`src/rtl/pcie_merge.sv`:
```
// pcie_merge_fifo: generic circular FIFO with synchronous clear; head is the oldest word.
// Latency: a word written at edge N is visible at head after edge N.
// Backpressure: none internally; the caller must gate push/pop using count.
module pcie_merge_fifo #(
  parameter int W     = 6,
  parameter int DEPTH = 4,
  parameter int AW    = 2
) (
  input  logic          clk,
  input  logic          reset,
  input  logic          clr,
  input  logic          push,
  input  logic          pop,
  input  logic [W-1:0]  din,
  output logic [W-1:0]  head,
  output logic [AW:0]   count
);

  logic [W-1:0]  mem [DEPTH];
  logic [AW-1:0] wr_ptr;
  logic [AW-1:0] rd_ptr;

  assign head = mem[rd_ptr];

  // Pointers and occupancy; reset and clear both empty the queue.
  always_ff @(posedge clk or posedge reset) begin
    if (reset) begin
      wr_ptr <= '0;
      rd_ptr <= '0;
      count  <= '0;
    end else if (clr) begin
      wr_ptr <= '0;
      rd_ptr <= '0;
      count  <= '0;
    end else begin
      if (push) wr_ptr <= wr_ptr + 1'b1;
      if (pop)  rd_ptr <= rd_ptr + 1'b1;
      count <= count + {{AW{1'b0}}, push} - {{AW{1'b0}}, pop};
    end
  end

  // Storage array; contents are don't-care while count says the slot is empty.
  always_ff @(posedge clk) begin
    if (push && !clr) mem[wr_ptr] <= din;
  end

endmodule

// pcie_merge: merges two 6-bit word streams (D0/D1) into one output queue, round-robin.
// Latency: push->eligible 1 edge, transfer 1 edge, pop->data_out 1 edge (registered).
// Backpressure: pausa0/1 raised at the programmable threshold; overflow/underflow go to sticky ERROR.
module pcie_merge (
  input  logic       clk,
  input  logic       reset,
  input  logic       init,
  input  logic [1:0] umbral_alto,
  input  logic [5:0] data_in0,
  input  logic [5:0] data_in1,
  input  logic       push0,
  input  logic       push1,
  input  logic       pop,
  output logic [5:0] data_out,
  output logic       valid_out,
  output logic       pausa0,
  output logic       pausa1,
  output logic       empty_out,
  output logic       idle_out,
  output logic       active_out,
  output logic       error_out
);

  typedef enum logic [2:0] {
    S_RESET  = 3'd0,
    S_INIT   = 3'd1,
    S_IDLE   = 3'd2,
    S_ACTIVE = 3'd3,
    S_ERROR  = 3'd4
  } state_t;

  state_t     state;
  state_t     state_nxt;
  logic [1:0] umbral_q;
  logic       last_grant;   // 1 = D1 was granted last

  logic [2:0] cnt0, cnt1;
  logic [3:0] cnto;
  logic [5:0] head0, head1, heado;

  logic       op, clr;
  logic       wr0, wr1, err0, err1;
  logic       pop_ok, pop_err;
  logic       ne0, ne1, grant1, xfer, rd0, rd1;
  logic [2:0] n0, n1, n0_eff, n1_eff, thr;
  logic [3:0] no;
  logic       any_nz, err_evt;

  // Only IDLE and ACTIVE act on push/pop; INIT empties every queue.
  assign op  = (state == S_IDLE) || (state == S_ACTIVE);
  assign clr = (state == S_INIT);

  // Push and pop qualification is against the count at cycle start.
  assign wr0     = op && push0 && (cnt0 != 3'd4);
  assign wr1     = op && push1 && (cnt1 != 3'd4);
  assign err0    = op && push0 && (cnt0 == 3'd4);
  assign err1    = op && push1 && (cnt1 == 3'd4);
  assign pop_ok  = op && pop && (cnto != 4'd0);
  assign pop_err = op && pop && (cnto == 4'd0);
  assign err_evt = err0 || err1 || pop_err;

  // Round-robin: a lone non-empty source wins; on a tie the one not granted last wins.
  assign ne0    = (cnt0 != 3'd0);
  assign ne1    = (cnt1 != 3'd0);
  assign grant1 = ne1 && (!ne0 || !last_grant);
  // A full output queue still accepts a word when a pop frees the head this cycle.
  assign xfer   = op && (ne0 || ne1) && ((cnto != 4'd8) || pop);
  assign rd0    = xfer && !grant1;
  assign rd1    = xfer && grant1;

  // Post-update occupancies drive next state and the pause flags.
  assign n0     = cnt0 + {2'b00, wr0} - {2'b00, rd0};
  assign n1     = cnt1 + {2'b00, wr1} - {2'b00, rd1};
  assign no     = cnto + {3'b000, xfer} - {3'b000, pop_ok};
  assign n0_eff = clr ? 3'd0 : n0;
  assign n1_eff = clr ? 3'd0 : n1;
  assign any_nz = (n0 != 3'd0) || (n1 != 3'd0) || (no != 4'd0);
  assign thr    = (umbral_q == 2'd0) ? 3'd4 : {1'b0, umbral_q};

  assign empty_out = (cnto == 4'd0);

  pcie_merge_fifo #(.W(6), .DEPTH(4), .AW(2)) u_fifo0 (
    .clk(clk), .reset(reset), .clr(clr), .push(wr0), .pop(rd0),
    .din(data_in0), .head(head0), .count(cnt0)
  );

  pcie_merge_fifo #(.W(6), .DEPTH(4), .AW(2)) u_fifo1 (
    .clk(clk), .reset(reset), .clr(clr), .push(wr1), .pop(rd1),
    .din(data_in1), .head(head1), .count(cnt1)
  );

  pcie_merge_fifo #(.W(6), .DEPTH(8), .AW(3)) u_fifoo (
    .clk(clk), .reset(reset), .clr(clr), .push(xfer), .pop(pop_ok),
    .din(grant1 ? head1 : head0), .head(heado), .count(cnto)
  );

  // Next-state selection; ERROR is left only through init or reset.
  always_comb begin
    state_nxt = state;
    case (state)
      S_RESET:  state_nxt = init ? S_INIT : S_RESET;
      S_INIT:   state_nxt = init ? S_INIT : S_IDLE;
      S_IDLE,
      S_ACTIVE: begin
        if (err_evt)     state_nxt = S_ERROR;
        else if (any_nz) state_nxt = S_ACTIVE;
        else             state_nxt = S_IDLE;
      end
      S_ERROR:  state_nxt = init ? S_INIT : S_ERROR;
      default:  state_nxt = S_RESET;
    endcase
  end

  // State register plus all registered outputs, configuration and arbiter memory.
  always_ff @(posedge clk or posedge reset) begin
    if (reset) begin
      state      <= S_RESET;
      data_out   <= 6'd0;
      valid_out  <= 1'b0;
      pausa0     <= 1'b0;
      pausa1     <= 1'b0;
      idle_out   <= 1'b0;
      active_out <= 1'b0;
      error_out  <= 1'b0;
      umbral_q   <= 2'd3;
      last_grant <= 1'b1;
    end else begin
      state      <= state_nxt;
      idle_out   <= (state_nxt == S_IDLE);
      active_out <= (state_nxt == S_ACTIVE);
      error_out  <= (state_nxt == S_ERROR);
      valid_out  <= pop_ok;
      if (pop_ok) data_out <= heado;
      if (xfer)   last_grant <= grant1;
      if (clr)    umbral_q <= umbral_alto;
      pausa0     <= (n0_eff >= thr);
      pausa1     <= (n1_eff >= thr);
    end
  end

endmodule

```
`config.mk`:
```
export PLATFORM = asap7
export DESIGN_NAME = pcie_merge
export DESIGN_NICKNAME = d
export VERILOG_FILES = /design/src/rtl/pcie_merge.sv
export SDC_FILE = /design/constraint.sdc
export NUM_CORES = 1
export LEC_CHECK = 0
export BUFFER_PORTS_ARGS = -buffer_cell BUFx2_ASAP7_75t_R
export CAP_MARGIN = 20
export CORE_ASPECT_RATIO = 1.4
export CORE_MARGIN = 1
export CORE_UTILIZATION = 45
export CORNER = TC
export DETAILED_ROUTE_END_ITERATION = 12
export MAX_ROUTING_LAYER = M5
export PLACE_DENSITY = 0.69
export SYNTH_ARGS = -nofsm -noshare
export SYNTH_HDL_FRONTEND = slang
export SYNTH_HIERARCHICAL = 1
export SYNTH_MINIMUM_KEEP_SIZE = 0
export SYNTH_SLANG_ARGS = --single-unit
```
`constraint.sdc`:
```
# times in ps, capacitances in fF
create_clock -name clk -period 500 [get_ports clk]
set_clock_uncertainty 5 [all_clocks]
set_input_delay 25 -clock clk [delete_from_list [all_inputs] [get_ports clk]]
set_output_delay 25 -clock clk [all_outputs]
set_load 1 [all_outputs]
```
`asap7_excerpts/config.mk`:
```
# Excerpt of asap7/config.mk
# The design's config.mk overrides what is set with ?=.
export DONT_USE_CELLS          = *x1p*_ASAP7* *xp*_ASAP7*
export DONT_USE_CELLS          += SDF* ICG*
export IO_PLACER_H             ?= M4
export IO_PLACER_V             ?= M5
export MIN_ROUTING_LAYER       ?= M2
export MIN_CLK_ROUTING_LAYER   ?= M4
export MAX_ROUTING_LAYER       ?= M7
```
`asap7_excerpts/tech.lef`:
```
# Excerpt of asap7/lef/asap7_tech_1x_201209.lef
LAYER M2
  TYPE ROUTING ;
  DIRECTION HORIZONTAL ;
  WIDTH 0.018 ;
  PITCH 0.045 0.036 ;
END M2
LAYER M3
  TYPE ROUTING ;
  DIRECTION VERTICAL ;
  PITCH 0.036 ;
  WIDTH 0.018 ;
END M3
LAYER M4
  TYPE ROUTING ;
  DIRECTION HORIZONTAL ;
  PITCH 0.048 ;
  WIDTH 0.024 ;
END M4
LAYER M5
  TYPE ROUTING ;
  DIRECTION VERTICAL ;
  PITCH 0.048 ;
  WIDTH 0.024 ;
END M5
LAYER M6
  TYPE ROUTING ;
  DIRECTION HORIZONTAL ;
  PITCH 0.064 ;
  WIDTH 0.032 ;
END M6
LAYER M7
  TYPE ROUTING ;
  DIRECTION VERTICAL ;
  PITCH 0.064 ;
  WIDTH 0.032 ;
  TYPE ROUTING ;
  DIRECTION VERTICAL ;
END M7
# Excerpt of asap7/lef/asap7sc7p5t_28_R_1x_220121a.lef
SITE asap7sc7p5t
  CLASS CORE ;
  SIZE 0.054 BY 0.270 ;
END asap7sc7p5t
```
`asap7_excerpts/setRC.tcl`:
```
# Excerpt of asap7/setRC.tcl
# Resistance in kohm and capacitance in fF, per um of wire. Final timing uses extracted values instead.
set_layer_rc -layer M2 -resistance 4.62311E-02 -capacitance 1.84542E-01
set_layer_rc -layer M3 -resistance 3.63251E-02 -capacitance 1.53955E-01
set_layer_rc -layer M4 -resistance 2.03083E-02 -capacitance 1.89434E-01
set_layer_rc -layer M5 -resistance 1.93005E-02 -capacitance 1.71593E-01
set_layer_rc -layer M6 -resistance 1.18619E-02 -capacitance 1.76146E-01
set_layer_rc -layer M7 -resistance 1.25311E-02 -capacitance 1.47030E-01
set_wire_rc -signal -resistance 3.23151E-02 -capacitance 1.73323E-01
set_wire_rc -clock -resistance 5.13971E-02 -capacitance 1.44549E-01
```
`asap7_excerpts/cells.lib`:
```
/* Parts of the Liberty data used for synthesis and timing (excerpt, values as in the source). It
   holds, for a selection of cell families, the type with the most total area after synthesis of run
   1. Some cells of the worst setup path after synthesis of run 1 are included. Some of that path's
   arcs have their delay table, with only the index points near the path's slews and loads. Of an
   arc's conditions, only those that set its delay on the path are kept. The other tables are
   samples, cut to their first index points. Units and nominal conditions, the same in each file,
   are given once. Everything else is left out. */
/* asap7/lib/NLDM/asap7sc7p5t_AO_RVT_TT_nldm_211120.lib.gz */
library (asap7sc7p5t_AO_RVT_TT_nldm_211120) {
  delay_model : table_lookup;
  capacitive_load_unit (1,ff);
  leakage_power_unit : "1pW";
  time_unit : "1ps";
  voltage_unit : "1V";
  nom_temperature : 25;
  nom_voltage : 0.7;
  operating_conditions (PVT_0P7V_25C) {
    process : 1;
    temperature : 25;
    voltage : 0.7;
  }
  lu_table_template (delay_template_7x7_x1) {
    variable_1 : input_net_transition;
    variable_2 : total_output_net_capacitance;
  }
  cell (AO21x1_ASAP7_75t_R) {
    area : 0.08748;
    leakage_power () {
      value : 121.333;
    }
    pin (Y) {
      direction : output;
      function : "(A1 * A2) + (B)";
      max_capacitance : 46.08;
      timing () {
        related_pin : "B";
        timing_sense : positive_unate;
        timing_type : combinational;
        when : "(!A1 * A2)";
        cell_fall (delay_template_7x7_x1) {
          index_1 ("10, 20");
          index_2 ("0.72, 1.44, 2.88");
          values ( \
            "22.0584, 25.1099, 30.3734", \
            "24.6174, 27.6486, 32.9208" \
          );
        }
      }
    }
    pin (A1) {
      direction : input;
      capacitance : 0.556025;
    }
    pin (A2) {
      direction : input;
      capacitance : 0.57002;
    }
    pin (B) {
      direction : input;
      capacitance : 0.570737;
    }
  }
}
/* asap7/lib/NLDM/asap7sc7p5t_INVBUF_RVT_TT_nldm_220122.lib.gz */
library (asap7sc7p5t_INVBUF_RVT_TT_nldm_211120) {
  cell (INVx1_ASAP7_75t_R) {
    area : 0.04374;
    leakage_power () {
      value : 51.1588;
    }
    pin (Y) {
      direction : output;
      function : "!A";
      max_capacitance : 46.08;
    }
    pin (A) {
      direction : input;
      capacitance : 0.619928;
    }
  }
}
/* asap7/lib/NLDM/asap7sc7p5t_OA_RVT_TT_nldm_211120.lib.gz */
library (asap7sc7p5t_OA_RVT_TT_nldm_211120) {
  power_lut_template (power_template_7x7_x1) {
    variable_1 : input_transition_time;
    variable_2 : total_output_net_capacitance;
  }
  cell (OA21x2_ASAP7_75t_R) {
    area : 0.10206;
    leakage_power () {
      value : 177.822;
    }
    pin (Y) {
      direction : output;
      function : "(A1 * B) + (A2 * B)";
      max_capacitance : 92.16;
      internal_power () {
        related_pin : "B";
        when : "(!A1 * A2)";
        rise_power (power_template_7x7_x1) {
          index_1 ("5, 10, 20");
          index_2 ("1.44, 2.88, 5.76");
          values ( \
            "0.171632, 0.179926, 0.188341", \
            "0.167973, 0.176017, 0.184647", \
            "0.163838, 0.167562, 0.176935" \
          );
        }
      }
    }
    pin (A1) {
      direction : input;
      capacitance : 0.554684;
    }
    pin (A2) {
      direction : input;
      capacitance : 0.584891;
    }
    pin (B) {
      direction : input;
      capacitance : 0.572654;
    }
  }
}
/* asap7/lib/NLDM/asap7sc7p5t_SEQ_RVT_TT_nldm_220123.lib */
library (asap7sc7p5t_SEQ_RVT_TT_nldm_220123) {
  lu_table_template (delay_template_7x7) {
    variable_1 : input_net_transition;
    variable_2 : total_output_net_capacitance;
  }
  power_lut_template (passive_power_template_7x1) {
    variable_1 : input_transition_time;
  }
  cell (DFFASRHQNx1_ASAP7_75t_R) {
    area : 0.37908;
    pin (QN) {
      direction : output;
      function : "IQN";
      max_capacitance : 46.08;
      timing () {
        related_pin : "CLK";
        timing_sense : non_unate;
        timing_type : rising_edge;
        cell_rise (delay_template_7x7) {
          index_1 ("5, 10");
          index_2 ("1.44, 2.88, 5.76, 11.52");
          values ( \
            "56.4726, 65.0016, 79.1087, 103.387", \
            "58.1956, 66.7304, 80.8384, 105.117" \
          );
        }
      }
    }
    pin (CLK) {
      direction : input;
      capacitance : 0.462899;
    }
    pin (D) {
      direction : input;
      capacitance : 0.561679;
    }
    pin (RESETN) {
      direction : input;
      capacitance : 0.73979;
    }
    pin (SETN) {
      direction : input;
      capacitance : 1.07945;
    }
    ff (IQN,IQNN) {
      clear : "!SETN";
      clocked_on : "CLK";
      next_state : "!D";
      preset : "!RESETN";
    }
  }
  cell (DFFHQNx1_ASAP7_75t_R) {
    area : 0.2916;
    leakage_power () {
      value : 229.737;
    }
    pin (QN) {
      direction : output;
      function : "IQN";
      max_capacitance : 46.08;
    }
    pin (CLK) {
      direction : input;
      capacitance : 0.474736;
      internal_power () {
        when : "(!D * !QN)";
        fall_power (passive_power_template_7x1) {
          index_1 ("5, 10, 20");
          values ( \
            "0.573837, 0.570405, 0.564506" \
          );
        }
      }
    }
    pin (D) {
      direction : input;
      capacitance : 0.558822;
    }
    ff (IQN,IQNN) {
      clocked_on : "CLK";
      next_state : "!D";
    }
  }
}
/* asap7/lib/NLDM/asap7sc7p5t_SIMPLE_RVT_TT_nldm_211120.lib.gz */
library (asap7sc7p5t_SIMPLE_RVT_TT_nldm_211120) {
  lu_table_template (delay_template_7x7_x1) {
    variable_1 : input_net_transition;
    variable_2 : total_output_net_capacitance;
  }
  cell (NAND2x1_ASAP7_75t_R) {
    area : 0.08748;
    leakage_power () {
      value : 91.2355;
    }
    pin (Y) {
      direction : output;
      function : "(!A) + (!B)";
      max_capacitance : 46.08;
      timing () {
        related_pin : "B";
        timing_sense : negative_unate;
        timing_type : combinational;
        cell_rise (delay_template_7x7_x1) {
          index_1 ("10, 20, 40");
          index_2 ("0.72, 1.44, 2.88");
          values ( \
            "10.162, 13.1686, 19.0423", \
            "13.3084, 16.7799, 22.6515", \
            "17.7759, 22.5123, 29.8862" \
          );
        }
      }
    }
    pin (A) {
      direction : input;
      capacitance : 0.990183;
    }
    pin (B) {
      direction : input;
      capacitance : 0.990331;
    }
  }
  cell (XNOR2x2_ASAP7_75t_R) {
    area : 0.16038;
    pin (Y) {
      direction : output;
      function : "(A * B) + (!A * !B)";
      max_capacitance : 92.16;
      timing () {
        related_pin : "B";
        timing_sense : negative_unate;
        timing_type : combinational;
        when : "!A";
        cell_fall (delay_template_7x7_x1) {
          index_1 ("10, 20");
          index_2 ("1.44, 2.88");
          values ( \
            "35.6131, 39.2336", \
            "38.2382, 41.883" \
          );
        }
      }
    }
    pin (A) {
      direction : input;
      capacitance : 0.972655;
    }
    pin (B) {
      direction : input;
      capacitance : 0.940348;
    }
  }
}
```
# [Word-level counts from Yosys, hierarchy flattened]
# Memories as Yosys holds them, arrays and structs flattened. A register that Yosys moved wholly into a read port is not among the register bits.
# Cells that the tools add are included.
[classes] add_sub_neg=12 multipliers=0 div_mod_pow=0 order_cmp=2 eq_ne=12 n_shift=0 mux=29 n_bitwise=0 reduce_logical=45
[op_table] op="$mux 3" count=9
[op_table] op="$mux 2" count=9
[op_table] op="$logic_and 1x1->1" count=17
[op_table] op="$eq 3x2->1 const B" count=4
[op_table] op="$eq 3x3->1 const B" count=4
[op_table] op="$pmux 3 s4" count=1
[op_table] op="$reduce_bool 2->1" count=6
[op_table] op="$reduce_bool 3->1" count=4
[op_table] op="$add 2x1->2 const B" count=4
[op_table] op="$logic_or 1x1->1" count=8
[op_table] op="$mux 1" count=8
[op_table] op="$reduce_bool 4->1" count=2
[op_table] op="$add 3x1->3" count=2
[op_table] op="$add 3x1->3 const B" count=2
[op_table] op="$ge 3x3->1" count=2
[op_table] op="$mux 6" count=1
[op_table] op="$ne 3x3->1 const B" count=2
[op_table] op="$sub 3x1->3" count=2
[op_table] op="$add 4x1->4" count=1
[op_table] op="$logic_not 1->1" count=4
[op_table] op="$logic_not 4->1" count=1
[op_table] op="$mux 4" count=1
[op_table] op="$ne 4x4->1 const B" count=1
[op_table] op="$sub 4x1->4" count=1
[op_table] op="4 further kinds" count=4
[word_totals] reg_bits=36 latchBits=0 ramBits=96 rom_bits=0 in_bits=20 out_inout_bits=13 n_memories=3
[mem_list] name="u_fifoo.mem" depth=8 width=6 rd=1 rd_clocked_by_memory_dff=1 wr=1 line="19" source="logic [W-1:0] mem [DEPTH];"
[mem_list] name="u_fifo0.mem" depth=4 width=6 rd=1 rd_clocked_by_memory_dff=0 wr=1 line="19"
[mem_list] name="u_fifo1.mem" depth=4 width=6 rd=1 rd_clocked_by_memory_dff=0 wr=1 line="19"

# [Longest topological paths before layout]
# Gate-level depths: netlist of run 1.
[logic_depth] word_depth=14 depth_mapped=14

# [Hierarchy]
# Netlist of run 1, hierarchy kept.
[by_module_without_submodules] module="pcie_merge_fifo (u_fifoo)" n_inst=1 cells_per_inst=309 area_each_um2=41.072 seq_area_each_um2=17.788
[by_module_without_submodules] module="pcie_merge_fifo (u_fifo1)" n_inst=1 cells_per_inst=182 area_each_um2=23.182 seq_area_each_um2=9.652
[by_module_without_submodules] module="pcie_merge_fifo (u_fifo0)" n_inst=1 cells_per_inst=182 area_each_um2=23.138 seq_area_each_um2=9.652
[by_module_without_submodules] module="pcie_merge" n_inst=1 cells_per_inst=171 area_each_um2=20.849 seq_area_each_um2=6.444

# [Worst setup path after synthesis of run 1]
# Ideal clock, no wire load.
[synth_path] path_kind="flip-flop to flip-flop" startpoint="register u_fifo1.count[1]" endpoint="register idle_out" setup_ps=20.5 t_arrival_ps=464.1 required_time_ps=474.5 slack_ps=10.4 stages_incl_launch_ff=15 period_less_slack_ps=489.6 path_cell_list="DFFASRHQNx1 > INVx1 > OR3x1 > NAND2x1 > AND4x1 > BUFx2 > XOR2x2 > NAND2x1 > FAx1 > XOR2x2 > XNOR2x2 > AO21x1 > AOI211x1 > AND5x2 > AO22x2"
[synth_via] elab_chain_cells=13 elab_cells_between_ends=28
[synth_lines] element="start, declared" line="16" source="output logic [AW:0] count"
[synth_lines] element="start signal, assigned" line="38" source="count <= count + {{AW{1'b0}}, push} - {{AW{1'b0}}, pop};"
[synth_lines] element="$reduce_bool 3->1 (*)" line="112" source="assign ne1 = (cnt1 != 3'd0);"
[synth_lines] element="$logic_or 1x1->1" line="115" source="assign xfer = op && (ne0 || ne1) && ((cnto != 4'd8) || pop);"
[synth_lines] element="$logic_and 1x1->1 (2 in a row)" line="115"
[synth_lines] element="$logic_and 1x1->1 (*)" line="116" source="assign rd0 = xfer && !grant1;"
[synth_lines] element="via rd0" line="92" source="logic ne0, ne1, grant1, xfer, rd0, rd1;"
[synth_lines] element="$sub 3x1->3 (*)" line="120" source="assign n0 = cnt0 + {2'b00, wr0} - {2'b00, rd0};"
[synth_lines] element="$reduce_bool 3->1 (*)" line="125" source="assign any_nz = (n0 != 3'd0) || (n1 != 3'd0) || (no != 4'd0);"
[synth_lines] element="$logic_or 1x1->1 (*) (2 in a row)" line="125"
[synth_lines] element="$mux 1 (*)" line="154" source="else if (any_nz) state_nxt = S_ACTIVE;"
[synth_lines] element="$mux 3 (*)" line="153" source="if (err_evt) state_nxt = S_ERROR;"
[synth_lines] element="$pmux 3 s4 (*)" line="148" source="case (state)"
[synth_lines] element="$eq 3x2->1 (*)" line="177" source="idle_out <= (state_nxt == S_IDLE);"
[synth_lines] element="end signal, assigned" line="177"
[synth_lines] element="end, declared" line="67" source="output logic idle_out,"
# Mark *: on every way through the listed nets, which the timed path passes. The rest lies on a longest branch.
# A chain may end at the register's enable or synchronous reset.

# [Worst setup path in the final report of run 1]
[layout_path] startpoint="register u_fifo1.count[0]" endpoint="register idle_out"
[layout_via] elab_chain_cells=13 elab_cells_between_ends=28
[layout_lines] element="branches (longest 10 deep; another with $add 4x1->4)"
[layout_lines] element="$mux 3 (*)" line="153"
[layout_lines] element="$pmux 3 s4 (*)" line="148"
[layout_lines] element="$eq 3x2->1 (*)" line="177"
# Mark *: on every way between the ends.

# [The excerpt's cells in the synthesized netlist of run 1]
[synth_cells_by_type] cell="DFFHQNx1" count=96 area_um2=27.994
[synth_cells_by_type] cell="DFFASRHQNx1" count=41 area_um2=15.542
[synth_cells_by_type] cell="OA21x2" count=76 area_um2=7.757
[synth_cells_by_type] cell="NAND2x1" count=87 area_um2=7.611
[synth_cells_by_type] cell="AO21x1" count=62 area_um2=5.424
[synth_cells_by_type] cell="INVx1" count=122 area_um2=5.336
[synth_cells_by_type] cell="XNOR2x2" count=23 area_um2=3.689
[synth_cells_by_type] cell="other types (35)" count=337 area_um2=34.890
[synth_cells_by_type] cell="all cells" count=844 area_um2=108.242

# [Worst setup path after synthesis of run 1, arc by arc]
# Ideal clock, no wire load.
[synth_launch] path_kind="flip-flop to flip-flop" launch_clock_arrival_ps=0.0
[synth_path_arcs] cell="DFFASRHQNx1" pins="CLK to QN" edges="rise to rise" input_slew_ps=0.0 load_fF=3.41 cell_delay_ps=65.9 out_arrival_ps=65.9
[synth_path_arcs] cell="INVx1" pins="A to Y" edges="rise to fall" input_slew_ps=43.7 load_fF=2.18 cell_delay_ps=22.0 out_arrival_ps=87.9
[synth_path_arcs] cell="OR3x1" pins="A to Y" edges="fall to fall" input_slew_ps=24.5 load_fF=4.34 cell_delay_ps=45.7 out_arrival_ps=133.5
[synth_path_arcs] cell="NAND2x1" pins="B to Y" edges="fall to rise" input_slew_ps=35.5 load_fF=0.57 cell_delay_ps=15.8 out_arrival_ps=149.3
[synth_path_arcs] cell="AND4x1" pins="D to Y" edges="rise to rise" input_slew_ps=20.6 load_fF=0.53 cell_delay_ps=31.1 out_arrival_ps=180.4
[synth_path_arcs] cell="BUFx2" pins="A to Y" edges="rise to rise" input_slew_ps=13.1 load_fF=7.67 cell_delay_ps=33.2 out_arrival_ps=213.6
[synth_path_arcs] cell="XOR2x2" pins="A to Y" edges="rise to fall" input_slew_ps=37.2 load_fF=0.99 cell_delay_ps=33.0 out_arrival_ps=246.5
[synth_path_arcs] cell="NAND2x1" pins="B to Y" edges="fall to rise" input_slew_ps=10.9 load_fF=1.49 cell_delay_ps=13.7 out_arrival_ps=260.3
[synth_path_arcs] cell="FAx1" pins="CI to CON" edges="rise to fall" input_slew_ps=22.6 load_fF=0.96 cell_delay_ps=21.1 out_arrival_ps=281.4
[synth_path_arcs] cell="XOR2x2" pins="B to Y" edges="fall to rise" input_slew_ps=32.2 load_fF=0.94 cell_delay_ps=40.0 out_arrival_ps=321.4
[synth_path_arcs] cell="XNOR2x2" pins="B to Y" edges="rise to fall" input_slew_ps=11.1 load_fF=1.14 cell_delay_ps=35.2 out_arrival_ps=356.5
[synth_path_arcs] cell="AO21x1" pins="B to Y" edges="fall to fall" input_slew_ps=11.5 load_fF=0.96 cell_delay_ps=23.5 out_arrival_ps=380.0
[synth_path_arcs] cell="AOI211x1" pins="C to Y" edges="fall to rise" input_slew_ps=12.0 load_fF=0.98 cell_delay_ps=15.6 out_arrival_ps=395.6
[synth_path_arcs] cell="AND5x2" pins="C to Y" edges="rise to rise" input_slew_ps=22.7 load_fF=2.55 cell_delay_ps=44.4 out_arrival_ps=440.0
[synth_path_arcs] cell="AO22x2" pins="B2 to Y" edges="rise to rise" input_slew_ps=21.5 load_fF=0.56 cell_delay_ps=24.2 out_arrival_ps=464.1
[synth_path_end] t_arrival_ps=464.1 required_time_ps=474.5 slack_ps=10.4

==> results of run 1 <==
==> how the worst min path moves through the flow <==
stage | startpoint | cells past startpoint | end
after floorplan | reset | 1 | u_fifo0/count[0]
after global placement | reset | 2 | last_grant
after detailed placement | reset | 2 | last_grant
after CTS | data_in1[5] | 4 | u_fifo1/mem[0][5]
after global routing | data_in1[3] | 4 | u_fifo1/mem[0][3]
final | reset | 5 | u_fifo0/wr_ptr[1]
==> metrics by stage <==
step / hold WS (ps) / instances / total power [uW] / util (%)
4_1_cts: 0.162 / 1084 / 1980 / 51.3
5_1_grt: 0.0678 / 1088 / 2050 / 51.4
2_1_floorplan: 13.6 / 881 / 1530 / -
3_3_place_gp: 31.0 / 1014 / 1630 / 47.8
6_report: 4.36 / 1088 / 1980 / 51.4
3_5_place_dp: 32.0 / 1014 / 1640 / 47.8
==> power breakdown <==
part           total (uW)  internal (uW)  switching, uW
combinational         957            494            463
clock                 341            207            134
sequential            681            559            122
==> cells in the mapped netlist (all sizes together) <==
master	number
TIEHI	4
AND5	39
XNOR2	23
NOR3	3
AO21	86
AND3	15
OR2	16
BUF	50
NOR2	20
INV	134
OR4	12
AOI21	6
OA211	31
OAI21	12
DFFASRHQN	41
NAND2	88
AO22	1
DFFHQN	96
AOI211	2
XOR2	2
OR3	21
FA	5
AND4	4
AND2	31
OR5	20
OA21	76
AO32	4
NAND3	2
==> worst register-to-register path: cells and delay by family, from the launching register on <==
| family | cells | stage delay (ps) |
|---|---|---|
| xor gates and xnor gates | 2 | 76 |
| DFF | 1 | 68 |
| and+or+nand+nor | 5 | 177 |
| buffers and inverters | 2 | 51 |
| adders and majority gates | 1 | 21 |
| AOI/OAI and AO/OA | 3 | 65 |
==> state kept, by name, indices dropped and copies added (netlist names) <==
signal	cells
error_out	1
active_out	1
data_out	6
u_fifo1/count	3
u_fifo1/wr_ptr	2
u_fifo0/wr_ptr	2
pausa0	1
u_fifoo/count	4
state	2
u_fifoo/rd_ptr	3
u_fifo0/count	3
u_fifoo/wr_ptr	3
valid_out	1
u_fifo0/mem	24
u_fifoo/mem	48
pausa1	1
u_fifo1/mem	24
u_fifo1/rd_ptr	2
u_fifo0/rd_ptr	2
last_grant	1
umbral_q	2
idle_out	1
==> cell families (layout without fill, tap and decap cells) <==
group	count (synthesis)	count (layout)	share of synthesized area, %
compound gates	218	218	20.6
xor+xnor	25	25	3.70
fa+ha+maj	5	5	0.943
buf+inv	184	257	9.91
flops	137	137	40.2
other cells	4	41	0.162
simple gates	271	271	24.4
==> final cells by class <==
cell class / instances / share of cell area [%]
Multi-Input combinational cell: 519 / 44.2
Sequential cell: 137 / 35.8
Timing Repair Buffer: 91 / 5.66
Inverter: 134 / 5.07
Clock buffer: 25 / 4.02
Tap cell: 134 / 3.21
Tie cell: 41 / 1.47
Clock inverter: 7 / 0.516
==> routing by layer <==
metal | GRT usage (%) | share of wire (%) | routed length (um)
M2 | 17.5 | 38 | 782
M3 | 18.8 | 56 | 1140
M4 | 2.00 | 4.8 | 98
M5 | 1.88 | 1.7 | 34
M6 | - | 0 | 0
M7 | - | 0 | 0
==> results.toml, run 1 <==
[clock_tree]
ctsHoldBuffers = 38
cts_resized = 0
clk_pin_slew_ps = 15
htreeDepth = 4
post-cts-setup-buffers = 0
clock_latency_ps = 85
cts_tree = "built"
cts_root_buf = "BUFx4"
clockBufferDepth = 2
cts_num_sinks = 137
cts_buffers = 17

[critical_path]
path_buf_inv = 2
crit_end = "idle_out"
crit_arrival_ps = 541
crit_slowest_cell = "DFFASRHQNx1"
worstPathRequired_ps = 558
critical_path_class = "reg -> reg"
crit_fanout = 8
cp_slowest_stage_delay_ps = 68
cp.depth = 13
worstReg2RegStart = "u_fifo1/count[0]"
r2r_slack_ps = 16
end_kind = "register"
reg2reg_to = "idle_out"
path_cells = "INVx1 > OR3x1 > NAND2x1 > AND4x1 > BUFx3 > AND2x2 > FAx1 > XOR2x2 > XNOR2x2 > AO21x1 > AOI211x1 > AND5x2 > AO22x2"
startpoint_type = "register"
cp_top_family = "simple AND/OR/NAND/NOR gates"
r2r_cells = 13
crit_start = "u_fifo1/count[0]"

[detailed_routing]
drt_wl_total_um = 2060
drt_iter0_markers = 166
drt_first_pass_iters = 4
routedWlPerCell_um = 1.89
via_per_inst = 6.81
drc = 0
ant_nets = 0
vias = 7405

[floorplan]
die-area_um2 = 307
num_io_pins = 33
dieWidth_um = 15.1
fp.dieH_um = 20.4
core_um2 = 236
initial_utilization_pct = 45.8
num_rows = 67

[power_and_ir_drop]
power.leakage_uw = 0.102
ir_drop_mv = 4.08
power_density_nw_per_um2 = 16300

[synthesis]
synth-seq-area-share_pct = 40.2
synth-seq-cells = 137
syn_area_per_cell_um2 = 0.128
synth_warnings = 35
synth.top_cells.by_area = "DFFHQNx1 26%, DFFASRHQNx1 14%, OA21x2 7.2%"
ys_types = 42
yosysTopAreaCell = "DFFHQNx1"
syn-instance-count = 844
syn_area_um2 = 108
yosysTopAreaCellShare_pct = 25.9

[finish]
seq_area_um2 = 43.5
fillers = 1248
drive_gt1_share_pct = 36.4
layout_common_cells = "122 x INVx1, 96 x DFFHQNx1, 87 x NAND2x1"
nNetsFinal = 966
area_growth_pct = 12.3
num_antenna_cells = 0
fin_area_um2 = 122
final_common_cell = "INVx1"
multi_input_area_um2 = 53.8

[timing]
clock.fmax_ghz = 2.07
setup_violations = 0
finalCritPeriodShare_pct = 96.8
worst_pin_slew_ps = 234
slew_violations = 0
maxSlewHeadroom_pct = 26.8
finalSetupTns_ps = 0
hold_viol_final = 0
period_needed_ps = 484
fin_ws_ps = 16.1
rsz0062_at_grt = "no"

[global_routing]
grt-ovfl-total = 0
grt_pass1_wl_um = 3320
grt_max_degree = 34
grtUsageTotal_pct = 10.9
first_global_vias = 6881

[status]
status = "complete, no violations"

[placed_design]
post-dp-hpwl_um = 1420
port_buffers = 32
preCtsSetupSlack_ps = 19.4
gp_congestion = 0.621
dpl_cell_area_um2 = 113

[flow_run]
cap_violations = 0

[worst_hold_path]
hold_path_class = "in -> async"
Note: power is estimated with default switching activity, not from simulation.
==> run 2: changes to the inputs <==
--- a/config.mk
+++ b/config.mk
@@ -5,15 +5,15 @@
 export SDC_FILE = /design/constraint.sdc
 export NUM_CORES = 1
 export LEC_CHECK = 0
-export BUFFER_PORTS_ARGS = -buffer_cell BUFx2_ASAP7_75t_R
 export CAP_MARGIN = 20
 export CORE_ASPECT_RATIO = 1.4
 export CORE_MARGIN = 1
 export CORE_UTILIZATION = 45
 export CORNER = TC
 export DETAILED_ROUTE_END_ITERATION = 12
+export DONT_BUFFER_PORTS = 1
 export MAX_ROUTING_LAYER = M5
-export PLACE_DENSITY = 0.69
+export PLACE_DENSITY = 0.65
 export SYNTH_ARGS = -nofsm -noshare
 export SYNTH_HDL_FRONTEND = slang
 export SYNTH_HIERARCHICAL = 1
==> constraint.sdc (replaced) <==
# times in ps, capacitances in fF
create_clock -name clk -period 540 [get_ports clk]
set_clock_uncertainty 5 [all_clocks]
set_input_delay 27 -clock clk [delete_from_list [all_inputs] [get_ports clk]]
set_output_delay 27 -clock clk [all_outputs]
set_load 1 [all_outputs]
==> run 2 against run 1 <==
Against the previous run:
- sequential share of layout area is 0.27 points higher
- flip-flop and latch count unchanged
- worst hold slack improved by 0.27 ps
- critical path type unchanged
- highest routed layer unchanged
- largest cell class unchanged
- largest power group unchanged
- first-iteration DRC count fell by 0.60%
- count of clock-buffer cells in the layout did not move
- register-to-register slack improved by 10 ps
- fmax is 5.8% lower
- cell area is 0.74% lower
- global-route usage about the same
- via count down 1.8%
==> results.toml, run 2 (synthesis gave the netlist of run 1 again) <==
[placed_design]
port_buffers = 0
gp_congestion = 0.631
post-dp-hpwl_um = 1470
dpl_cell_area_um2 = 110

[critical_path]
crit_top_cell = "AND3x1"
startpoint_type = "register"
worstPathRequired_ps = 600
cp_slowest_stage_delay_ps = 78
crit_fanout = 8
crit_slowest_cell = "FAx1"
cp_top_family = "simple AND/OR/NAND/NOR gates"
critical_path_class = "reg -> reg"
path_cells = "INVx1 > OR3x1 > OA21x2 > AND3x1 > NAND2x1 > AOI21x1 > FAx1 > AND3x1 > AND5x2 > AO22x2 > BUFx2"
end_kind = "register"
crit_arrival_ps = 574
path_buf_inv = 2

[finish]
area_growth_pct = 11.5
drive_gt1_share_pct = 35.6
top_register = "u_fifoo/mem"
largestRegisters = "u_fifoo/mem (48), u_fifo0/mem (24), u_fifo1/mem (24)"
final_common_cell = "INVx1"
nNetsFinal = 954
layout_common_cells = "122 x INVx1, 96 x DFFHQNx1, 87 x NAND2x1"
num_antenna_cells = 0
largest_reg_flops = 48
fin_area_um2 = 121

[timing]
worst_pin_slew_ps = 236
finalCritPeriodShare_pct = 95.1
slew_violations = 0
setup_violations = 0
maxSlewHeadroom_pct = 26.3
clock.fmax_ghz = 1.95
period_needed_ps = 513
hold_viol_final = 0
rsz0062_at_grt = "no"
finalSetupTns_ps = 0

[clock_tree]
post-cts-setup-buffers = 0
cts_tree = "built"
cts_num_sinks = 137
cts_resized = 0
cts_buffers = 17
clock_latency_ps = 85
cts_root_buf = "BUFx4"
clockBufferDepth = 2
htreeDepth = 4
clk_pin_slew_ps = 15

[flow_run]
cap_violations = 0

[detailed_routing]
ant_nets = 0
vias = 7273
wl_m2_um = 762
drc = 0
drt_first_pass_iters = 4
wl_m4_um = 94
drt_wl_total_um = 2050
wl_m3_um = 1140
routedWlPerCell_um = 1.91
via_per_inst = 6.76
drt_iter0_markers = 165

[floorplan]
num_io_pins = 33
fp.dieH_um = 20.4
initial_utilization_pct = 45.8
die-area_um2 = 307
dieWidth_um = 15.1
core_um2 = 236
num_rows = 67

[status]
status = "complete, no violations"

[power_and_ir_drop]
power_density_nw_per_um2 = 15100
p_clk_share_pct = 17.6
p_sw_share_pct = 36.4
power.leakage_uw = 0.101
switchingPower_uw = 663
power_frac_seq_pct = 35.0
ir_drop_mv = 3.33
power.total_uw = 1820
p_int_uw = 1160
pwr-share-comb_pct = 47.4

[global_routing]
first_global_vias = 6726
grtUsageTotal_pct = 10.8
grt_pass1_wl_um = 3300
grt_max_degree = 28
grt-ovfl-total = 0

[worst_hold_path]
hold_path_class = "in -> reg"
==> run 2: cell types whose count changed in the layout (fill, tap and decap cells not counted), sizes merged <==
| cell | previous run | this run |
|---|---|---|
| BUF | 116 | 104 |
==> run 2: final cells by class <==
| class | instances | area [um2] |
|---|---|---|
| repair buffers | 79 | 5.88 |
| clock buffers | 25 | 5.02 |
| multi-input cells | 519 | 53.8 |
| well taps | 134 | 3.91 |
| inverters | 134 | 6.17 |
| tie cells | 41 | 1.79 |
| clock inverters | 7 | 0.598 |
| fillers | 1245 | 116 |
| flip-flops and latches | 137 | 43.5 |
==> run 2: tightest hold or removal path: stages <==
cell and delay (ps):
AO21x1 23, NAND3x1 22, NAND3x1 13, AOI21x1 12
AOI21x1 10
==> run 2: worst paths after layout <==
kind	start	end	slack, ps	cells past startpoint
max	u_fifo1/count[1]	idle_out	27	11
min	push1	pausa1	5	5
max reg2reg	u_fifo1/count[1]	idle_out	27	11
min reg2reg	u_fifoo/mem[6][1]	u_fifoo/mem[6][1]	59	2
max in group asynchronous	reset	umbral_q[0]	411	5
min in group asynchronous	reset	u_fifo1/rd_ptr[0]	7	5
==> run 2: metrics by stage <==
stage	util, %	hold WS [ps]	instances	worst slack [ps]
2_1_floorplan	-	15.6	881	50.4
3_3_place_gp	46.5	19.5	973	55.3
3_5_place_dp	46.5	19.1	973	48.3
4_1_cts	50.9	1.05	1070	28.0
5_1_grt	51.1	0.0595	1076	5.99
6_report	51.1	4.63	1076	26.5
==> run 2: power by group through the flow <==
stage / clock network (uW) / logic, uW / registers, uW
2_1_floorplan: 0 / 820 / 600
3_3_place_gp: 0 / 840 / 645
3_5_place_dp: 0 / 843 / 646
4_1_cts: 324 / 865 / 637
5_1_grt: 334 / 907 / 645
6_report: 321 / 864 / 637
==> run 2: what timing repair did <==
action / in CTS / in global routing
hold buffers: 65 / 6
hold endpoints to repair: 103 / 8
endpoints found under the setup margin: 0 / 0
==> run 2: metal layers <==
layer / GRT usage, % / vias up / share of wire, %
M6: - / 0 / 0
M4: 1.89 / 40 / 4.6
M3: 19.0 / 284 / 56
M2: 16.8 / 3965 / 37
M7: - / - / 0
M1: - / 2984 / -
M5: 2.28 / 0 / 2.6
